### config.mk
export PLATFORM = asap7
export DESIGN_NAME = eth_tx_sequencer
export DESIGN_NICKNAME = d
export VERILOG_FILES = /design/src/rtl/eth_tx_pkg.sv /design/src/rtl/eth_tx_sequencer_crc32_d8.sv /design/src/rtl/eth_tx_sequencer.sv
export SDC_FILE = /design/constraint.sdc
export NUM_CORES = 1
export LEC_CHECK = 0
export BUFFER_PORTS_ARGS = -buffer_cell BUFx3_ASAP7_75t_R
export CAP_MARGIN = 10
export CORE_MARGIN = 2
export CORE_UTILIZATION = 50
export CORNER = TC
export CTS_CLUSTER_DIAMETER = 8
export DETAILED_ROUTE_END_ITERATION = 8
export PLACE_DENSITY = 0.68
export SLEW_MARGIN = 20
export SYNTH_ARGS = -nofsm -noshare
export SYNTH_HDL_FRONTEND = slang
export SYNTH_SLANG_ARGS = --single-unit
### constraint.sdc
# times in ps, capacitances in fF
create_clock -name clk -period 510 [get_ports clk]
set_input_delay 25.5 -clock clk [delete_from_list [all_inputs] [get_ports clk]]
set_output_delay 25.5 -clock clk [all_outputs]
set_load 5 [all_outputs]
### src/rtl/eth_tx_pkg.sv
// Shared types and constants for the Ethernet TX frame sequencer.
package eth_tx_pkg;

  typedef enum logic [3:0] {
    ST_IDLE,
    ST_PREAMBLE,
    ST_SFD,
    ST_ETH,
    ST_IP,
    ST_UDP,
    ST_PAD,
    ST_FCS,
    ST_IFG,
    ST_ABORT
  } tx_state_t;

  localparam logic [7:0]  PREAMBLE_BYTE = 8'h55;
  localparam logic [7:0]  SFD_BYTE      = 8'hD5;
  localparam logic [31:0] CRC_POLY      = 32'h04C11DB7;
  localparam logic [31:0] CRC_INIT      = 32'hFFFFFFFF;
  localparam logic [31:0] CRC_RESIDUE   = 32'hC704DD7B;

  localparam int unsigned IFG_DEF       = 12;
  localparam int unsigned MIN_FRAME_DEF = 60;
  localparam int unsigned MAX_FRAME_DEF = 1514;
  localparam int unsigned CNT_W         = 11;

  // Bit-reverse a 32-bit word (used to derive the LSB-first polynomial).
  function automatic logic [31:0] reflect32(input logic [31:0] v);
    logic [31:0] r;
    for (int i = 0; i < 32; i++) r[i] = v[31-i];
    return r;
  endfunction

endpackage

### src/rtl/eth_tx_sequencer_crc32_d8.sv
// Combinational CRC-32 next state for one byte, LSB-first (reflected) form.
module crc32_d8
  import eth_tx_pkg::*;
(
  input  logic [31:0] crc,
  input  logic [7:0]  data,
  output logic [31:0] crc_next
);

  localparam logic [31:0] POLY_R = reflect32(CRC_POLY);

  logic [31:0] c;

  always_comb begin
    c = crc;
    for (int i = 0; i < 8; i++) begin
      if (c[0] ^ data[i]) c = (c >> 1) ^ POLY_R;
      else                c = c >> 1;
    end
    crc_next = c;
  end

endmodule

### src/rtl/eth_tx_sequencer.sv
// Sequences preamble, header/payload segments, padding, FCS and IFG onto
// the single byte-wide TX path feeding rgmii_tx.
module eth_tx_sequencer
  import eth_tx_pkg::*;
#(
  parameter int unsigned IFG_BYTES = IFG_DEF,
  parameter int unsigned MIN_FRAME = MIN_FRAME_DEF,
  parameter int unsigned MAX_FRAME = MAX_FRAME_DEF
) (
  input  logic       clk,
  input  logic       rst,
  input  logic       phy_ready,
  input  logic       send,
  output logic       eth_start,
  output logic       ip_start,
  output logic       udp_start,
  input  logic [7:0] eth_data,
  input  logic [7:0] ip_data,
  input  logic [7:0] udp_data,
  input  logic       eth_valid,
  input  logic       ip_valid,
  input  logic       udp_valid,
  input  logic       eth_last,
  input  logic       ip_last,
  input  logic       udp_last,
  output logic [7:0] tx_data,
  output logic       tx_valid,
  output logic       tx_err,
  output logic       busy,
  output logic       frame_done
);

  localparam int unsigned IFG_W = $clog2(IFG_BYTES + 1);

  tx_state_t          state;
  logic               pending;
  logic [2:0]         pre_cnt;
  logic [1:0]         fcs_idx;
  logic [IFG_W-1:0]   ifg_cnt;
  logic [CNT_W-1:0]   byte_cnt;
  logic [31:0]        crc;

  logic               seg_valid_c;
  logic               seg_last_c;
  logic [7:0]         seg_data_c;
  logic [7:0]         crc_byte_c;
  logic [31:0]        crc_next_c;
  logic [31:0]        fcs_c;
  logic [CNT_W-1:0]   cnt_inc_c;

  // Select the generator currently owning the byte path.
  always_comb begin
    seg_valid_c = 1'b0;
    seg_last_c  = 1'b0;
    seg_data_c  = 8'h00;
    case (state)
      ST_ETH: begin seg_valid_c = eth_valid; seg_last_c = eth_last; seg_data_c = eth_data; end
      ST_IP:  begin seg_valid_c = ip_valid;  seg_last_c = ip_last;  seg_data_c = ip_data;  end
      ST_UDP: begin seg_valid_c = udp_valid; seg_last_c = udp_last; seg_data_c = udp_data; end
      default: ;
    endcase
  end

  assign crc_byte_c = (state == ST_PAD) ? 8'h00 : seg_data_c;
  assign fcs_c      = ~crc;
  assign cnt_inc_c  = byte_cnt + CNT_W'(1);

  crc32_d8 u_crc (
    .crc      (crc),
    .data     (crc_byte_c),
    .crc_next (crc_next_c)
  );

  always_ff @(posedge clk or posedge rst) begin
    if (rst) begin
      state      <= ST_IDLE;
      pending    <= 1'b0;
      pre_cnt    <= '0;
      fcs_idx    <= '0;
      ifg_cnt    <= '0;
      byte_cnt   <= '0;
      crc        <= CRC_INIT;
      tx_data    <= 8'h00;
      tx_valid   <= 1'b0;
      tx_err     <= 1'b0;
      busy       <= 1'b0;
      frame_done <= 1'b0;
      eth_start  <= 1'b0;
      ip_start   <= 1'b0;
      udp_start  <= 1'b0;
    end else begin
      tx_data    <= 8'h00;
      tx_valid   <= 1'b0;
      tx_err     <= 1'b0;
      frame_done <= 1'b0;
      eth_start  <= 1'b0;
      ip_start   <= 1'b0;
      udp_start  <= 1'b0;
      busy       <= (state != ST_IDLE);

      // A request arriving mid-frame is remembered once.
      if (send && phy_ready && state != ST_IDLE) pending <= 1'b1;

      case (state)
        ST_IDLE: begin
          if (send && phy_ready) begin
            state   <= ST_PREAMBLE;
            pre_cnt <= '0;
          end
        end

        ST_PREAMBLE: begin
          tx_valid <= 1'b1;
          tx_data  <= PREAMBLE_BYTE;
          pre_cnt  <= pre_cnt + 3'd1;
          if (pre_cnt == 3'd6) state <= ST_SFD;
        end

        ST_SFD: begin
          tx_valid  <= 1'b1;
          tx_data   <= SFD_BYTE;
          eth_start <= 1'b1;
          crc       <= CRC_INIT;
          byte_cnt  <= '0;
          state     <= ST_ETH;
        end

        ST_ETH, ST_IP, ST_UDP: begin
          tx_valid <= 1'b1;
          if (!seg_valid_c) begin
            // Underrun: one filler byte flagged as errored, no FCS.
            tx_err <= 1'b1;
            state  <= ST_ABORT;
          end else begin
            tx_data  <= seg_data_c;
            crc      <= crc_next_c;
            byte_cnt <= cnt_inc_c;
            if (seg_last_c && state == ST_UDP) begin
              fcs_idx <= '0;
              state   <= (cnt_inc_c < CNT_W'(MIN_FRAME)) ? ST_PAD : ST_FCS;
            end else if (cnt_inc_c == CNT_W'(MAX_FRAME)) begin
              tx_err <= 1'b1;
              state  <= ST_ABORT;
            end else if (seg_last_c && state == ST_ETH) begin
              ip_start <= 1'b1;
              state    <= ST_IP;
            end else if (seg_last_c) begin
              udp_start <= 1'b1;
              state     <= ST_UDP;
            end
          end
        end

        ST_PAD: begin
          tx_valid <= 1'b1;
          crc      <= crc_next_c;
          byte_cnt <= cnt_inc_c;
          if (cnt_inc_c == CNT_W'(MIN_FRAME)) begin
            fcs_idx <= '0;
            state   <= ST_FCS;
          end
        end

        ST_FCS: begin
          tx_valid <= 1'b1;
          tx_data  <= fcs_c[{fcs_idx, 3'b000} +: 8];
          fcs_idx  <= fcs_idx + 2'd1;
          if (fcs_idx == 2'd3) begin
            ifg_cnt <= '0;
            state   <= ST_IFG;
          end
        end

        // The abort cycle is the first idle cycle of the gap.
        ST_ABORT: begin
          ifg_cnt <= IFG_W'(1);
          state   <= ST_IFG;
        end

        ST_IFG: begin
          frame_done <= (ifg_cnt == '0);
          ifg_cnt    <= ifg_cnt + IFG_W'(1);
          if (ifg_cnt == IFG_W'(IFG_BYTES - 1)) begin
            if (pending) begin
              pending <= 1'b0;
              pre_cnt <= '0;
              state   <= ST_PREAMBLE;
            end else begin
              state <= ST_IDLE;
            end
          end
        end

        default: state <= ST_IDLE;
      endcase
    end
  end

endmodule

; ---- Yosys cells after proc, flatten, opt, wreduce, memory -nomap -nowiden
; Index checks and enable logic that the tools add are counted.
[classes]
n_addsub = 4
order_cmp = 1
eq_ne = 23
shifts = 1
n_mux = 63
bitwise_logic = 17
reduce_logical = 18
[op_table]
columns = operator, count
row1 = $mux 32, 9
row2 = $not 13->14, 8
row3 = $pmux 32 s3, 1
row4 = $mux 4, 11
row5 = $pmux 11 s3, 1
row6 = $not 32->32, 1
row7 = $pmux 4 s8, 1
row8 = $pmux 8 s4, 1
row9 = $shiftx 32x6->8, 1
row10 = $mux 1, 24
row11 = $pmux 8 s3, 1
row12 = $eq 4x3->1 const B, 4
row13 = $mux 8, 2
row14 = $ne 2x2->1 const B, 7
row15 = $eq 4x4->1 const B, 3
row16 = $pmux 4 s3, 1
row17 = $reduce_bool 3->1, 4
row18 = $add 11x1->11 const B, 1
row19 = $eq 11x11->1 const B, 1
row20 = $eq 11x6->1 const B, 1
row21 = $lt 11x6->1 const B, 1
row22 = $mux 11, 1
row23 = $mux 3, 3
row24 = $pmux 3 s3, 1
row25 = other kinds (21), 38
[word_totals]
reg_bits = 72
input_bits = 34
word_cells = 142

; ---- Logic depth before layout (Yosys ltp)
; Gate-level depths: netlist of run 1.
[logic_depth]
word_depth = 21
depth_mapped = 11
mapped_depth_nobuf = 8

; ---- By module
; Synthesis of run 1 repeated with hierarchy kept, for this count alone.
[unflattened]
hier_cells = 531
hier_area_um2 = 73.337
[modules_own_cells]
columns = module, n_inst, cells_each, area_per_inst_um2
row1 = eth_tx_sequencer, 1, 459, 61.703
row2 = crc32_d8, 1, 72, 11.635

; ---- Least setup slack after synthesis of run 1
; OpenSTA, ideal clock, no wires.
[synth_path]
path_type = register -> register
startpoint = reg state[2]
endpoint = reg crc[26]
setup_ps = 27.9
arrival_time_ps = 357.7
required_ps = 482.1
slack_ps = 124.5
path_stages_with_launch = 10
path_cell_list = DFFASRHQNx1 > INVx1 > AND4x1 > BUFx6f > AOI21x1 > AOI211x1 > XNOR2x2 > XNOR2x1 > XNOR2x2 > AOI22x1
[synth_via]
elab_chain_cells = 16
word_cells_on_any_way = 33
cone_classes = eq/ne (6) / mux (13) / bitwise (11) / reduce/logical (3)
[synth_rtl]
columns = item, line_no
row1 = start: declaration, eth_tx_sequencer.sv:35  ; tx_state_t state;
row2 = start signal: assignment, eth_tx_sequencer.sv:140  ; state <= (cnt_inc_c < CNT_W'(MIN_FRAME)) ? ST_PAD : ST_FCS;
row3 = $eq 4x3->1 or $eq 4x2->1 (tied branches), "eth_tx_sequencer.sv:56, eth_tx_sequencer.sv:104"
row4 = $pmux 8 s3, eth_tx_sequencer.sv:56  ; case (state)
row5 = $mux 8, eth_tx_sequencer.sv:64  ; assign crc_byte_c = (state == ST_PAD) ? 8'h00 : seg_data_c;
row6 = $xor 1x1->1, eth_tx_sequencer_crc32_d8.sv:17  ; if (c[0] ^ data[i]) c = (c >> 1) ^ POLY_R;
row7 = $mux 32, eth_tx_sequencer_crc32_d8.sv:17
row8 = $mux 32 or $not 13->14 (tied branches), -
row9 = $mux 32, eth_tx_sequencer_crc32_d8.sv:17
row10 = $mux 32 or $not 13->14 (tied branches), -
row11 = $mux 32 (2 in a row), eth_tx_sequencer_crc32_d8.sv:17
row12 = $xor 1x1->1 or $not 13->14 (tied branches), -
row13 = $mux 32, eth_tx_sequencer_crc32_d8.sv:17
row14 = $not 13->14 (no source line), -
row15 = $mux 32, eth_tx_sequencer_crc32_d8.sv:17
row16 = $mux 32, eth_tx_sequencer.sv:130  ; if (!seg_valid_c) begin
row17 = $pmux 32 s3, eth_tx_sequencer.sv:104  ; case (state)
row18 = end signal: assignment, eth_tx_sequencer.sv:136  ; crc <= crc_next_c;
row19 = end signal: assignment, eth_tx_sequencer.sv:156  ; crc <= crc_next_c;
row20 = end: declaration, eth_tx_sequencer.sv:41  ; logic [31:0] crc;
; Several ways; a longest one is shown, not always the timed one. The select of a mux whose other input is x is not followed.
; A chain may end at the register's enable or synchronous reset.

; ---- Worst setup path in the final report of run 1
[layout_path]
startpoint = reg state[0]
endpoint = reg crc[26]
; Same word-level chain as after synthesis.

==> results by stage, run 1 <==
GRT:
- The aggregate global routing overflow is 0.
- Entering global routing, the biggest net connects 44 pins.
- Global routing used about 7.8% of the available tracks.
- The via count of the first global-routing pass is ~4900.
- The first global-routing pass estimated 2630 um of wire.

Synthesis:
- The mean cell area of the mapped netlist is 0.145 um2.
- In this run the biggest area consumer among cell types represents 36.0% of the synthesized area.
- By area the synthesized netlist is led by DFFASRHQNx1_ASAP7_75t_R 36%, XNOR2x2_ASAP7_75t_R 12%, AOI22x1_ASAP7_75t_R 5.8%.
- By instance count, the leading cell after synthesis is DFFASRHQNx1_ASAP7_75t_R.
- The fraction of synthesis flops using an asynchronous set or reset pin is 100%.
- Counting flops and latches in the post-synthesis netlist gives 72.
- The cell area after technology mapping is between 70 and 80 um2.
- The number of cells produced by synthesis is 523.
- The yosys synthesis warning count is 1.
- The cell type with the highest aggregate area in the netlist is DFFASRHQNx1_ASAP7_75t_R.
- The fraction of the yosys area taken by sequential cells is 36.0%.
- After synthesis, the most frequently instantiated cells are 72 x DFFASRHQNx1_ASAP7_75t_R, 61 x INVx1_ASAP7_75t_R, 58 x XNOR2x2_ASAP7_75t_R, 30 x AO21x1_ASAP7_75t_R, 30 x AOI22x1_ASAP7_75t_R.
- The primary flip-flop cell chosen by synthesis mapping is DFFASRHQNx1_ASAP7_75t_R.
- The count of different cell masters after synthesis is 38.

Critical path:
- The cell with the largest stage delay on the worst path is DFFASRHQNx1_ASAP7_75t_R.
- In this run the register-to-register setup slack is 62 ps.
- The sort of element at the end of the critical path is a flip-flop.
- The data required time at the worst endpoint is 554 ps.
- Among the stages of the critical path, the cell type that occurs most often is XNOR2x2_ASAP7_75t_R.
- In this design, the stage delay of the slowest critical-path cell is 87 ps.
- STA classifies the critical path startpoint as a flip-flop.
- The number of buffers and inverters on the critical path is 1.
- The type of the worst setup path is reg2reg.
- On the critical path the largest part of the delay comes from XOR/XNOR gates.
- The highest net fanout along the worst path is 16.
- STA puts the critical path data arrival time at 492 ps.
- Traced cell by cell, the critical path runs through INVx5 -> AND4x1 -> AOI21x1 -> AOI211x1 -> XNOR2x2 -> XNOR2x1 -> XNOR2x2 -> AOI22x1.

Routing:
- The routed wire length is 1700 um.
- The first-pass iteration count of the detailed router is 4.
- The post-detailed-route via-to-cell ratio is approximately 7.5.
- In the routed design, unresolved DRC markers number 0.
- The sum of M4 wire segment lengths after detailed routing is around 190 um.
- The average routed wire per standard cell is 2.30 um.
- The detailed router finished its first iteration with 133 violations.
- Detailed routing placed a total of 818 um of wire on M3.
- The total number of vias is 5523.
- The count of antenna-violating nets left after detailed routing is 0.
- The M2 wire length is 631 um.

Timing:
- The final setup TNS is 0 ps.
- The final number of max-transition violations was 0.
- The clock period minus final worst setup slack is 448 ps.
- Setup repair after global routing left no endpoint under its margin.
- The upper clock frequency limit is 2230 MHz.
- At the pin with the least slew margin, the transition time is roughly 180 ps.
- Clock skew on the completed layout was measured at between 3 and 4 ps.
- The tightest slew margin relative to the limit is between 40% and 50%.
- The worst path uses 87.8% of the clock period.
- The final hold violation count came to 0.
- The count of endpoints failing setup in the final report is 0.

Clocking:
- The deepest clock path buffer count is 2.
- For this design, the sink count on the clock tree is 72.
- Clock-pin slew was measured on the worst setup and hold paths at 24 ps.
- The clock latency on the worst-skew pair is about 64 ps.
- The post-cts sizing count is 0.
- The total of hold buffers inserted after clock tree synthesis is 8.
- The post-CTS setup buffer count is 0.
- The number of buffers added by the clock tree synthesis step is 9.
- The cell at the root of the clock tree is BUFx4_ASAP7_75t_R.
- The H-tree depth reported by CTS is 3.
- TritonCTS built the clock tree.

Run:
- Max-cap violations in this run came to 0.

Cells and area:
- Counting the fill cells in the layout gives a little under 800.
- The net count reported at finish is 676.
- The total inserted antenna cells is 0.
- The share of post-route cells with drive strength above 1 is between 30% and 40%.
- The sequential standard cell area is 27.3 um2.
- Summing all multi-input logic gate instances after layout gives 43.4 um2.
- The synthesis-to-finish area growth is 14.9%.

Placement:
- The estimated wirelength of the detail-placed design is 1290 um.
- At the end of routability-driven placement, the weighted congestion stood at 0.571.
- In this run the tool buffered the top-level ports with 48 buffer cells.

Run status:
- The run finished with clean final reports.

Floorplan:
- The I/O pin total is 49.
- The core region is 149 um2.
- The die is 16.3 um tall.
- The floorplan has 45 rows.
- The initial core utilization is between 50% and 60%.
- The width of the die is 16.3 um.
- The overall die area is 266 um2.

Worst hold path:
- The tightest min-delay check is of the in2reg type.
==> per-layer routing <==
| metal | vias up | track usage, % | share of wire (%) |
|---|---|---|---|
| M1 | 2026 | - | - |
| M2 | 3077 | 18.3 | 37 |
| M3 | 378 | 15.0 | 48 |
| M4 | 42 | 2.20 | 11 |
| M5 | 0 | 2.38 | 3.4 |
| M6 | 0 | 0 | 0 |
| M7 | - | 0 | 0 |
==> cells by family after synthesis <==
logic type | share of synthesized area, %
AOI/OAI and AO/OA | 25.7
xor gates and xnor gates | 14.0
buffers and inverters | 6.67
DFF | 36.0
other | 0.0577
and+or+nand+nor | 17.6
==> sequential cells by signal, summed over array words and instances (netlist names) <==
| signal | cells |
|---|---|
| busy | 1 |
| byte_cnt | 11 |
| crc | 32 |
| eth_start | 1 |
| fcs_idx | 2 |
| frame_done | 1 |
| ifg_cnt | 4 |
| ip_start | 1 |
| pending | 1 |
| pre_cnt | 3 |
| state | 4 |
| tx_data | 8 |
| tx_err | 1 |
| tx_valid | 1 |
| udp_start | 1 |
==> cells in the final DEF, fill, tap and decap left out, types with 4 or more instances in the layout <==
cell type,instances
AND3x1_ASAP7_75t_R,15
OR2x2_ASAP7_75t_R,7
AO211x2_ASAP7_75t_R,6
AND2x2_ASAP7_75t_R,22
TIEHIx1_ASAP7_75t_R,72
AO221x1_ASAP7_75t_R,7
OA211x2_ASAP7_75t_R,13
AND5x1_ASAP7_75t_R,8
AOI22x1_ASAP7_75t_R,30
AO32x1_ASAP7_75t_R,6
NOR2x1_ASAP7_75t_R,10
OR5x1_ASAP7_75t_R,8
XOR2x2_ASAP7_75t_R,5
BUFx3_ASAP7_75t_R,56
OAI22x1_ASAP7_75t_R,4
BUFx2_ASAP7_75t_R,8
BUFx4_ASAP7_75t_R,9
OA21x2_ASAP7_75t_R,20
XNOR2x2_ASAP7_75t_R,58
DFFASRHQNx1_ASAP7_75t_R,72
OR3x1_ASAP7_75t_R,16
AOI21x1_ASAP7_75t_R,8
NAND2x1_ASAP7_75t_R,29
BUFx10_ASAP7_75t_R,4
OR4x1_ASAP7_75t_R,11
AND4x1_ASAP7_75t_R,15
INVx1_ASAP7_75t_R,60
OAI21x1_ASAP7_75t_R,11
AO21x1_ASAP7_75t_R,30
==> worst register-to-register path, stage delays in order (launching register included) <==
cell and delay (ps):
DFFASRHQNx1_ASAP7_75t_R 87, INVx5_ASAP7_75t_R 29, AND4x1_ASAP7_75t_R 73, AOI21x1_ASAP7_75t_R 22, AOI211x1_ASAP7_75t_R 54, XNOR2x2_ASAP7_75t_R 64, XNOR2x1_ASAP7_75t_R 39, XNOR2x2_ASAP7_75t_R 47
AOI22x1_ASAP7_75t_R 14
==> path summary, 6_finish.rpt <==
check	startpoint	endpoint	cells after the start
max	state[0]$_DFFE_PP0P_	crc[26]$_DFFE_PP1P_	8
min	udp_data[1]	tx_data[1]$_DFF_PP0_	4
max reg2reg	state[0]$_DFFE_PP0P_	crc[26]$_DFFE_PP1P_	8
min reg2reg	crc[31]$_DFFE_PP1P_	crc[31]$_DFFE_PP1P_	1
max in group asynchronous	rst	crc[2]$_DFFE_PP1P_	5
min in group asynchronous	rst	byte_cnt[3]$_DFFE_PP0P_	4
==> area by class of cell <==
| class | instances | area share (%) |
|---|---|---|
| clock inverters | 2 | 0.201 |
| clock buffers | 14 | 2.19 |
| flip-flops and latches | 72 | 31.3 |
| repair buffers | 66 | 6.63 |
| multi-input cells | 359 | 49.8 |
| inverters | 62 | 3.20 |
| well taps | 90 | 3.01 |
| tie cells | 72 | 3.62 |
==> metrics by stage <==
stage	std cells	hold slack, ps	utilization (%)	setup WS [ps]	instance area [um2]
floorplan	594	27.1	-	124	78.9
global placement	713	44.3	56.7	76.1	84.4
detailed placement	713	44.1	56.7	68.3	84.4
CTS	737	2.89	58.5	67.3	87.1
global route	737	1.01	58.5	47.7	87.1
finish	737	4.07	58.5	62.4	87.1
Power of run 1 is not shown: default switching activity piles up to over one toggle a cycle in this logic, so the estimate is an artifact.
==> run 2, diff against run 1 <==
Settings changed: PLACE_DENSITY 0.68 to 0.7.
==> results by stage, run 2 (same netlist as run 1, synthesis figures left out) <==
Run status:
- The flow ran to the end, and the final reports show no timing, DRC or antenna violations.

Timing:
- After layout, the worst path uses between 90 and 100% of the clock period.
- The upper clock frequency limit is 2160 MHz.
- The final number of max-transition violations is 0.
- The count of endpoints failing setup in the final report is 0.
- The final setup TNS is 0 ps.
- At the pin with the least slew margin, the transition time is between 200 and 250 ps.
- Setup repair after global routing left no endpoint under its margin.
- The tightest slew margin relative to the limit is 34.9%.
- The final hold violation count is 0.
- The routed design could run at a clock period as short as roughly 460 ps.
- On the final layout, the worst clock skew is around 5.0 ps.

Clocking:
- Post-CTS repair changed the size of 0 cells.
- The clock latency on the worst-skew pair is roughly 66 ps.
- The H-tree depth reported by CTS is 3.
- Clock tree synthesis selected as its root buffer the cell BUFx4_ASAP7_75t_R.
- TritonCTS built the clock tree.
- CTS saw 72 sinks.
- TritonCTS created 9 clock buffers.
- The deepest clock path buffer count is 2.
- Clock-pin slew was measured on the worst setup and hold paths at 26 ps.

Cells and area:
- The combined area of the multi-input logic cells is 43.4 um2.
- The sequential standard cell area is 27.3 um2.
- In the final design database the tool counted 679 nets.
- The largest registers in the layout are crc x32, byte_cnt x11, tx_data x8.
- Cells with a size suffix above 1 make up 35.5% of the layout.
- Leaving out fill and tap cells, the most frequent cells in the layout are 72 x DFFASRHQNx1_ASAP7_75t_R, 72 x TIEHIx1_ASAP7_75t_R, 60 x INVx1_ASAP7_75t_R.
- The number of flip-flops in the largest register is 32.
- Counting flops per register, the top entry is crc.
- The layout has 782 filler cells.
- The total inserted antenna cells is 0.
- The synthesis-to-finish area growth is 15.2%.

GRT:
- The via count of the first global-routing pass is 4834.
- For this run the aggregate overflow at the end of global routing stands at 0.
- The global-route track usage on M3 is 14.6%.
- Global routing consumed, on the M2 layer, 18.6% of the routing resources.
- The wire length of the first global-routing pass is 2600 um.
- The pin count of the biggest net entering global routing is 44.
- The global routing usage summed across all routing layers is 7.70%.
- The global-route track usage on M4 is 1.91%.
- The most congested layer reported by global routing is M2.

Routing:
- The first-pass iteration count of the detailed router is 4.
- The total number of vias is 5613.
- In the routed layout, each cell is associated on average with a via count of ~7.6.
- In the routed design, unresolved DRC markers number 0.
- The count of antenna-violating nets left after detailed routing is 0.
- The detailed router finished its first iteration with roughly 180 violations.
- The average routed wire per standard cell is 2.32 um.
- Summed over all layers, the routed wires come to 1720 um.

Critical path:
- The startpoint class of the critical path is a flip-flop.
- The sort of element at the end of the critical path is a flip-flop.
- The worst setup path is of the reg2reg kind.
- Walking the worst path, the cells encountered are AND4x1 -> AO221x1 -> OAI22x1 -> BUFx3 -> NAND2x1 -> OA211x2.
- The data required time at the worst endpoint is 557 ps.
- The arrival time of data at the critical path endpoint is 509 ps.
- Along the worst path, the maximum fanout reaches 40.
- The cell with the largest stage delay on the worst path is DFFASRHQNx1_ASAP7_75t_R.
- On the worst path, the slowest cell contributes a delay of 105 ps.

Placement:
- The wire-length estimate of the detail-placed layout is 1300 um.
- The congestion estimate from routability-driven global placement came to 0.581.
- The count of buffers from port buffering is 48.

Floorplan:
- The overall die area is 266 um2.
- The number of placement rows is 45.
- The die span in y is 16.3 um.
- The initial utilization of the core area, before any placement, comes to 50.9%.
- The core box area is 149 um2.
- In this run the count of I/O pins placed on the die edge is 49.
- The floorplan step set the die width to 16.3 um.

Run:
- Across the run, the number of max-cap violations was 0.

Worst hold path:
- The min-delay analysis places its worst path in the category in2reg.
## run 2: cell count changes in the layout (fill, tap and decap cells not counted)
cell                 previous run  this run
INVx4_ASAP7_75t_R               2         0
BUFx6f_ASAP7_75t_R              2         0
INVx5_ASAP7_75t_R               1         2
INVx3_ASAP7_75t_R               0         3
BUFx10_ASAP7_75t_R              4         1
BUFx2_ASAP7_75t_R               8        11
BUFx16f_ASAP7_75t_R             0         2
BUFx3_ASAP7_75t_R              56        57
## run 2: per-layer routing
layer,part of all wire (%),vias to the layer above,wire (um)
M3,47,399,811
M1,-,2032,-
M7,0,-,0
M5,3.5,0,60
M6,0,0,0
M4,12,42,205
M2,37,3140,640
## run 2: what timing repair did
| item | in CTS | in global routing |
|---|---|---|
| setup buffers | 0 | 0 |
| hold buffers | 6 | 4 |
| hold endpoints to repair | 3 | 19 |
## run 2: per-stage QoR
step	hold WS, ps	std cells	cell area, um2	setup slack (ps)	util, %
floorplan	27.1	594	78.9	124	-
global placement	45.1	712	84.2	71.5	56.6
detailed placement	44.7	712	84.2	64.6	56.6
CTS	4.55	734	86.4	60.9	58.0
global route	2.46	740	87.3	36.8	58.6
finish	5.80	740	87.3	47.8	58.6
## run 2: cell type report
cell class	instances	area share (%)
Clock buffer	12	1.57
Clock inverter	4	0.367
Inverter	62	3.19
Multi-Input combinational cell	359	49.7
Sequential cell	72	31.3
Tap cell	90	3.01
Tie cell	72	3.61
Timing Repair Buffer	69	7.28
## run 2: worst paths after layout
kind,cells past startpoint,startpoint,end,slack [ps]
max,6,state[3]$_DFFE_PP0P_,crc[19]$_DFFE_PP1P_,48
min,4,ip_last,udp_start$_DFF_PP0_,6
max reg2reg,6,state[3]$_DFFE_PP0P_,crc[19]$_DFFE_PP1P_,48
min reg2reg,1,crc[31]$_DFFE_PP1P_,crc[31]$_DFFE_PP1P_,57
max in group asynchronous,7,rst,crc[5]$_DFFE_PP1P_,401
min in group asynchronous,5,rst,crc[2]$_DFFE_PP1P_,14
## run 2: worst max-delay path, delay by kind of cell (launching register included)
family | cells | cell delay (ps)
buf+inv | 1 | 49
simple gates | 2 | 115
flops | 1 | 105
compound gates | 3 | 138
Power of run 2 is left out for the same reason.
==> run 3, diff against run 2 <==
--- a/config.mk
+++ b/config.mk
@@ -7,5 +7,4 @@
 export LEC_CHECK = 0
 export BUFFER_PORTS_ARGS = -buffer_cell BUFx3_ASAP7_75t_R
-export CAP_MARGIN = 10
 export CORE_MARGIN = 2
 export CORE_UTILIZATION = 50
==> constraint.sdc (replaced) <==
# times in ps, capacitances in fF
create_clock -name clk -period 510 [get_ports clk]
set_input_delay 102 -clock clk [delete_from_list [all_inputs] [get_ports clk]]
set_output_delay 102 -clock clk [all_outputs]
set_load 5 [all_outputs]
==> results by stage, run 3 (same netlist as run 1, synthesis figures left out) <==
Floorplan:
- The initial utilization of the core area, before any placement, comes to 50.9%.
- 49 I/O pins were placed.
- The floorplan step defined a core boundary enclosing 149 um2.
- The initialized floorplan defines 45 standard-cell rows.
- The width of the die is 16.3 um.
- The overall die area is 266 um2.
- Measured along the y axis, the die boundary spans 16.3 um.

Clocking:
- CTS placed an instance of BUFx4_ASAP7_75t_R at the clock tree root.
- The H-tree depth reported by CTS is 3.
- Once the clock tree was built, the resizer swapped 0 gates to a different size.
- The deepest clock path buffer count is 2.
- TritonCTS built the clock tree.
- After clock tree synthesis, the clock-pin slew on the worst setup and hold paths is 23 ps.
- The number of buffers added by the clock tree synthesis step is 9.
- The clock sink total is 72.
- The total of hold buffers inserted after clock tree synthesis is 0.
- Clock latency on the worst-skew pair, taken at its later pin, is 64 ps.
- The post-CTS setup buffer count is 0.

Timing:
- The upper clock frequency limit is roughly 2200 MHz.
- The final hold violation count is 0.
- The transition time of the tightest slew-check pin is 185 ps.
- Setup repair after global routing left no endpoint under its margin.
- The setup clock skew after layout is roughly 4.4 ps.
- Headroom to the max-slew limit came out at 42.2%.
- The clock period minus final worst setup slack is between 400 and 500 ps.
- Setup violations remaining at the end of the flow were counted as 0.
- The share of the clock period used by the worst path after layout is about nine tenths.
- The final number of max-transition violations was 0.
- Summed over all failing endpoints, the final setup total negative slack is 0 ps.

Placement:
- Port buffering added 48 buffers.
- Detailed placement ended at an HPWL of around 1300 um.
- Routability-driven placement finished with a final weighted congestion of 0.605.

Critical path:
- The critical path is of the reg2reg type.
- The number of cells traversed by the worst register-to-register path is 9.
- The highest net fanout along the worst path is 17.
- On the critical path, the stage with the largest delay is an instance of DFFASRHQNx1_ASAP7_75t_R.
- Grouping stages by cell kind, the critical path spends the most delay in XOR/XNOR gates.
- The origin of the critical flop-to-flop path is state[0]$_DFFE_PP0P_.
- The startpoint of the most critical setup path is state[0]$_DFFE_PP0P_.
- The arrival time of data at the critical path endpoint is 498 ps.
- The critical path goes through BUFx3 -> AND2x4 -> AND3x1 -> AO222x2 -> XOR2x2 -> XNOR2x2 -> XNOR2x1 -> NAND2x1 -> OA211x2.
- In this run the critical register-to-register path is captured at crc[23]$_DFFE_PP1P_.
- Across all register-to-register paths, the minimum setup slack is 57 ps.
- The stage delay of the slowest cell on the critical path is 76 ps.
- The data required time at the worst endpoint is about 560 ps.
- STA classifies the critical path endpoint as a flip-flop.
- The number of buffers and inverters on the critical path is 1.
- STA classifies the critical path startpoint as a flip-flop.

Routing:
- Dividing the detail-routed wire length by the instance count gives ~2.4 um.
- The total number of vias is ~5600.
- In the routed layout, each cell is associated on average with a via count of about 7.6.
- In this run the remaining antenna-violating nets after routing total 0.
- The final layout contains routed wiring with a total length of 1720 um.
- For this run, design rule violations remaining after detail routing come to 0.
- The detailed router finished its first iteration with 121 violations.
- The first-pass iteration count of the detailed router is 4.

Cells and area:
- The register with the most flip-flops is crc.
- The area growth from synthesis to layout is 14.2%.
- The final-layout fill cell count is 786.
- In the layout the commonest cells are 72 x DFFASRHQNx1_ASAP7_75t_R, 72 x TIEHIx1_ASAP7_75t_R, 60 x INVx1_ASAP7_75t_R.
- The largest registers in the layout are crc x32, byte_cnt x11, tx_data x8.
- The net count reported at finish is 670.
- In the final layout, the share of cells above drive strength 1 is 34.5%.
- The repair_antennas step left the layout with diodes totalling 0.
- The register with the most flip-flops in the layout has 32 of them.

GRT:
- The first global-routing pass estimated approximately 2700 um of wire.
- The pin count of the biggest net entering global routing is 41.
- The via count of the first global-routing pass is 4967.
- The aggregate global routing overflow is 0.
- The global routing usage summed across all routing layers is 7.77%.

Worst hold path:
- The path with the worst hold slack has its endpoint at udp_start$_DFF_PP0_.
- In this run the most critical hold path is launched from ip_last.
- The tightest min-delay check is of the in2reg type.
- The worst hold path passes through 2 cells.

Run:
- Across the run, the number of max-cap violations was 0.

Run status:
- The run finished with clean final reports.
run 3: how the worst max path moves through the flow:
stage,to,depth (start not counted)
after floorplan,crc[0]$_DFFE_PP1P_,1
after global placement,crc[27]$_DFFE_PP1P_,9
after detailed placement,crc[23]$_DFFE_PP1P_,7
after CTS,crc[23]$_DFFE_PP1P_,7
after global routing,crc[23]$_DFFE_PP1P_,7
final,crc[23]$_DFFE_PP1P_,9
run 3: per-layer routing:
layer	wire (um)	global-route usage, %	share of wire (%)
M7	0	0	0
M6	0	0	0
M5	60	2.44	3.5
M4	184	1.73	11
M3	826	15.0	48
M2	650	18.7	38
run 3: layout make-up:
| type | count | area, um2 | share of cell area, % |
|---|---|---|---|
| Tie cell | 72 | 3.15 | 3.64 |
| Timing Repair Buffer | 60 | 5.31 | 6.13 |
| Inverter | 62 | 2.78 | 3.22 |
| Clock buffer | 15 | 2.01 | 2.32 |
| Sequential cell | 72 | 27.3 | 31.5 |
| Multi-Input combinational cell | 359 | 43.4 | 50.1 |
| Tap cell | 90 | 2.62 | 3.03 |
run 3: worst reg2reg max path, stage delays in order, from the launching register on:
cell                     delay, ps
DFFASRHQNx1_ASAP7_75t_R         76
BUFx3_ASAP7_75t_R               44
AND2x4_ASAP7_75t_R              35
AND3x1_ASAP7_75t_R              32
AO222x2_ASAP7_75t_R             51
XOR2x2_ASAP7_75t_R              44
XNOR2x2_ASAP7_75t_R             53
XNOR2x1_ASAP7_75t_R             42
NAND2x1_ASAP7_75t_R             25
OA211x2_ASAP7_75t_R             33
run 3: per-stage QoR:
step	utilization [%]	instances	area (um2)	hold slack, ps	setup slack, ps
finish	58.1	730	86.6	50.1	57.4
global route	58.1	730	86.6	46.6	42.9
CTS	58.1	730	86.6	47.9	60.9
detailed placement	56.8	715	84.6	58.4	65.6
global placement	56.8	715	84.6	57.7	69.4
floorplan	-	594	78.9	56.1	79.1
Power of run 3 is left out for the same reason.
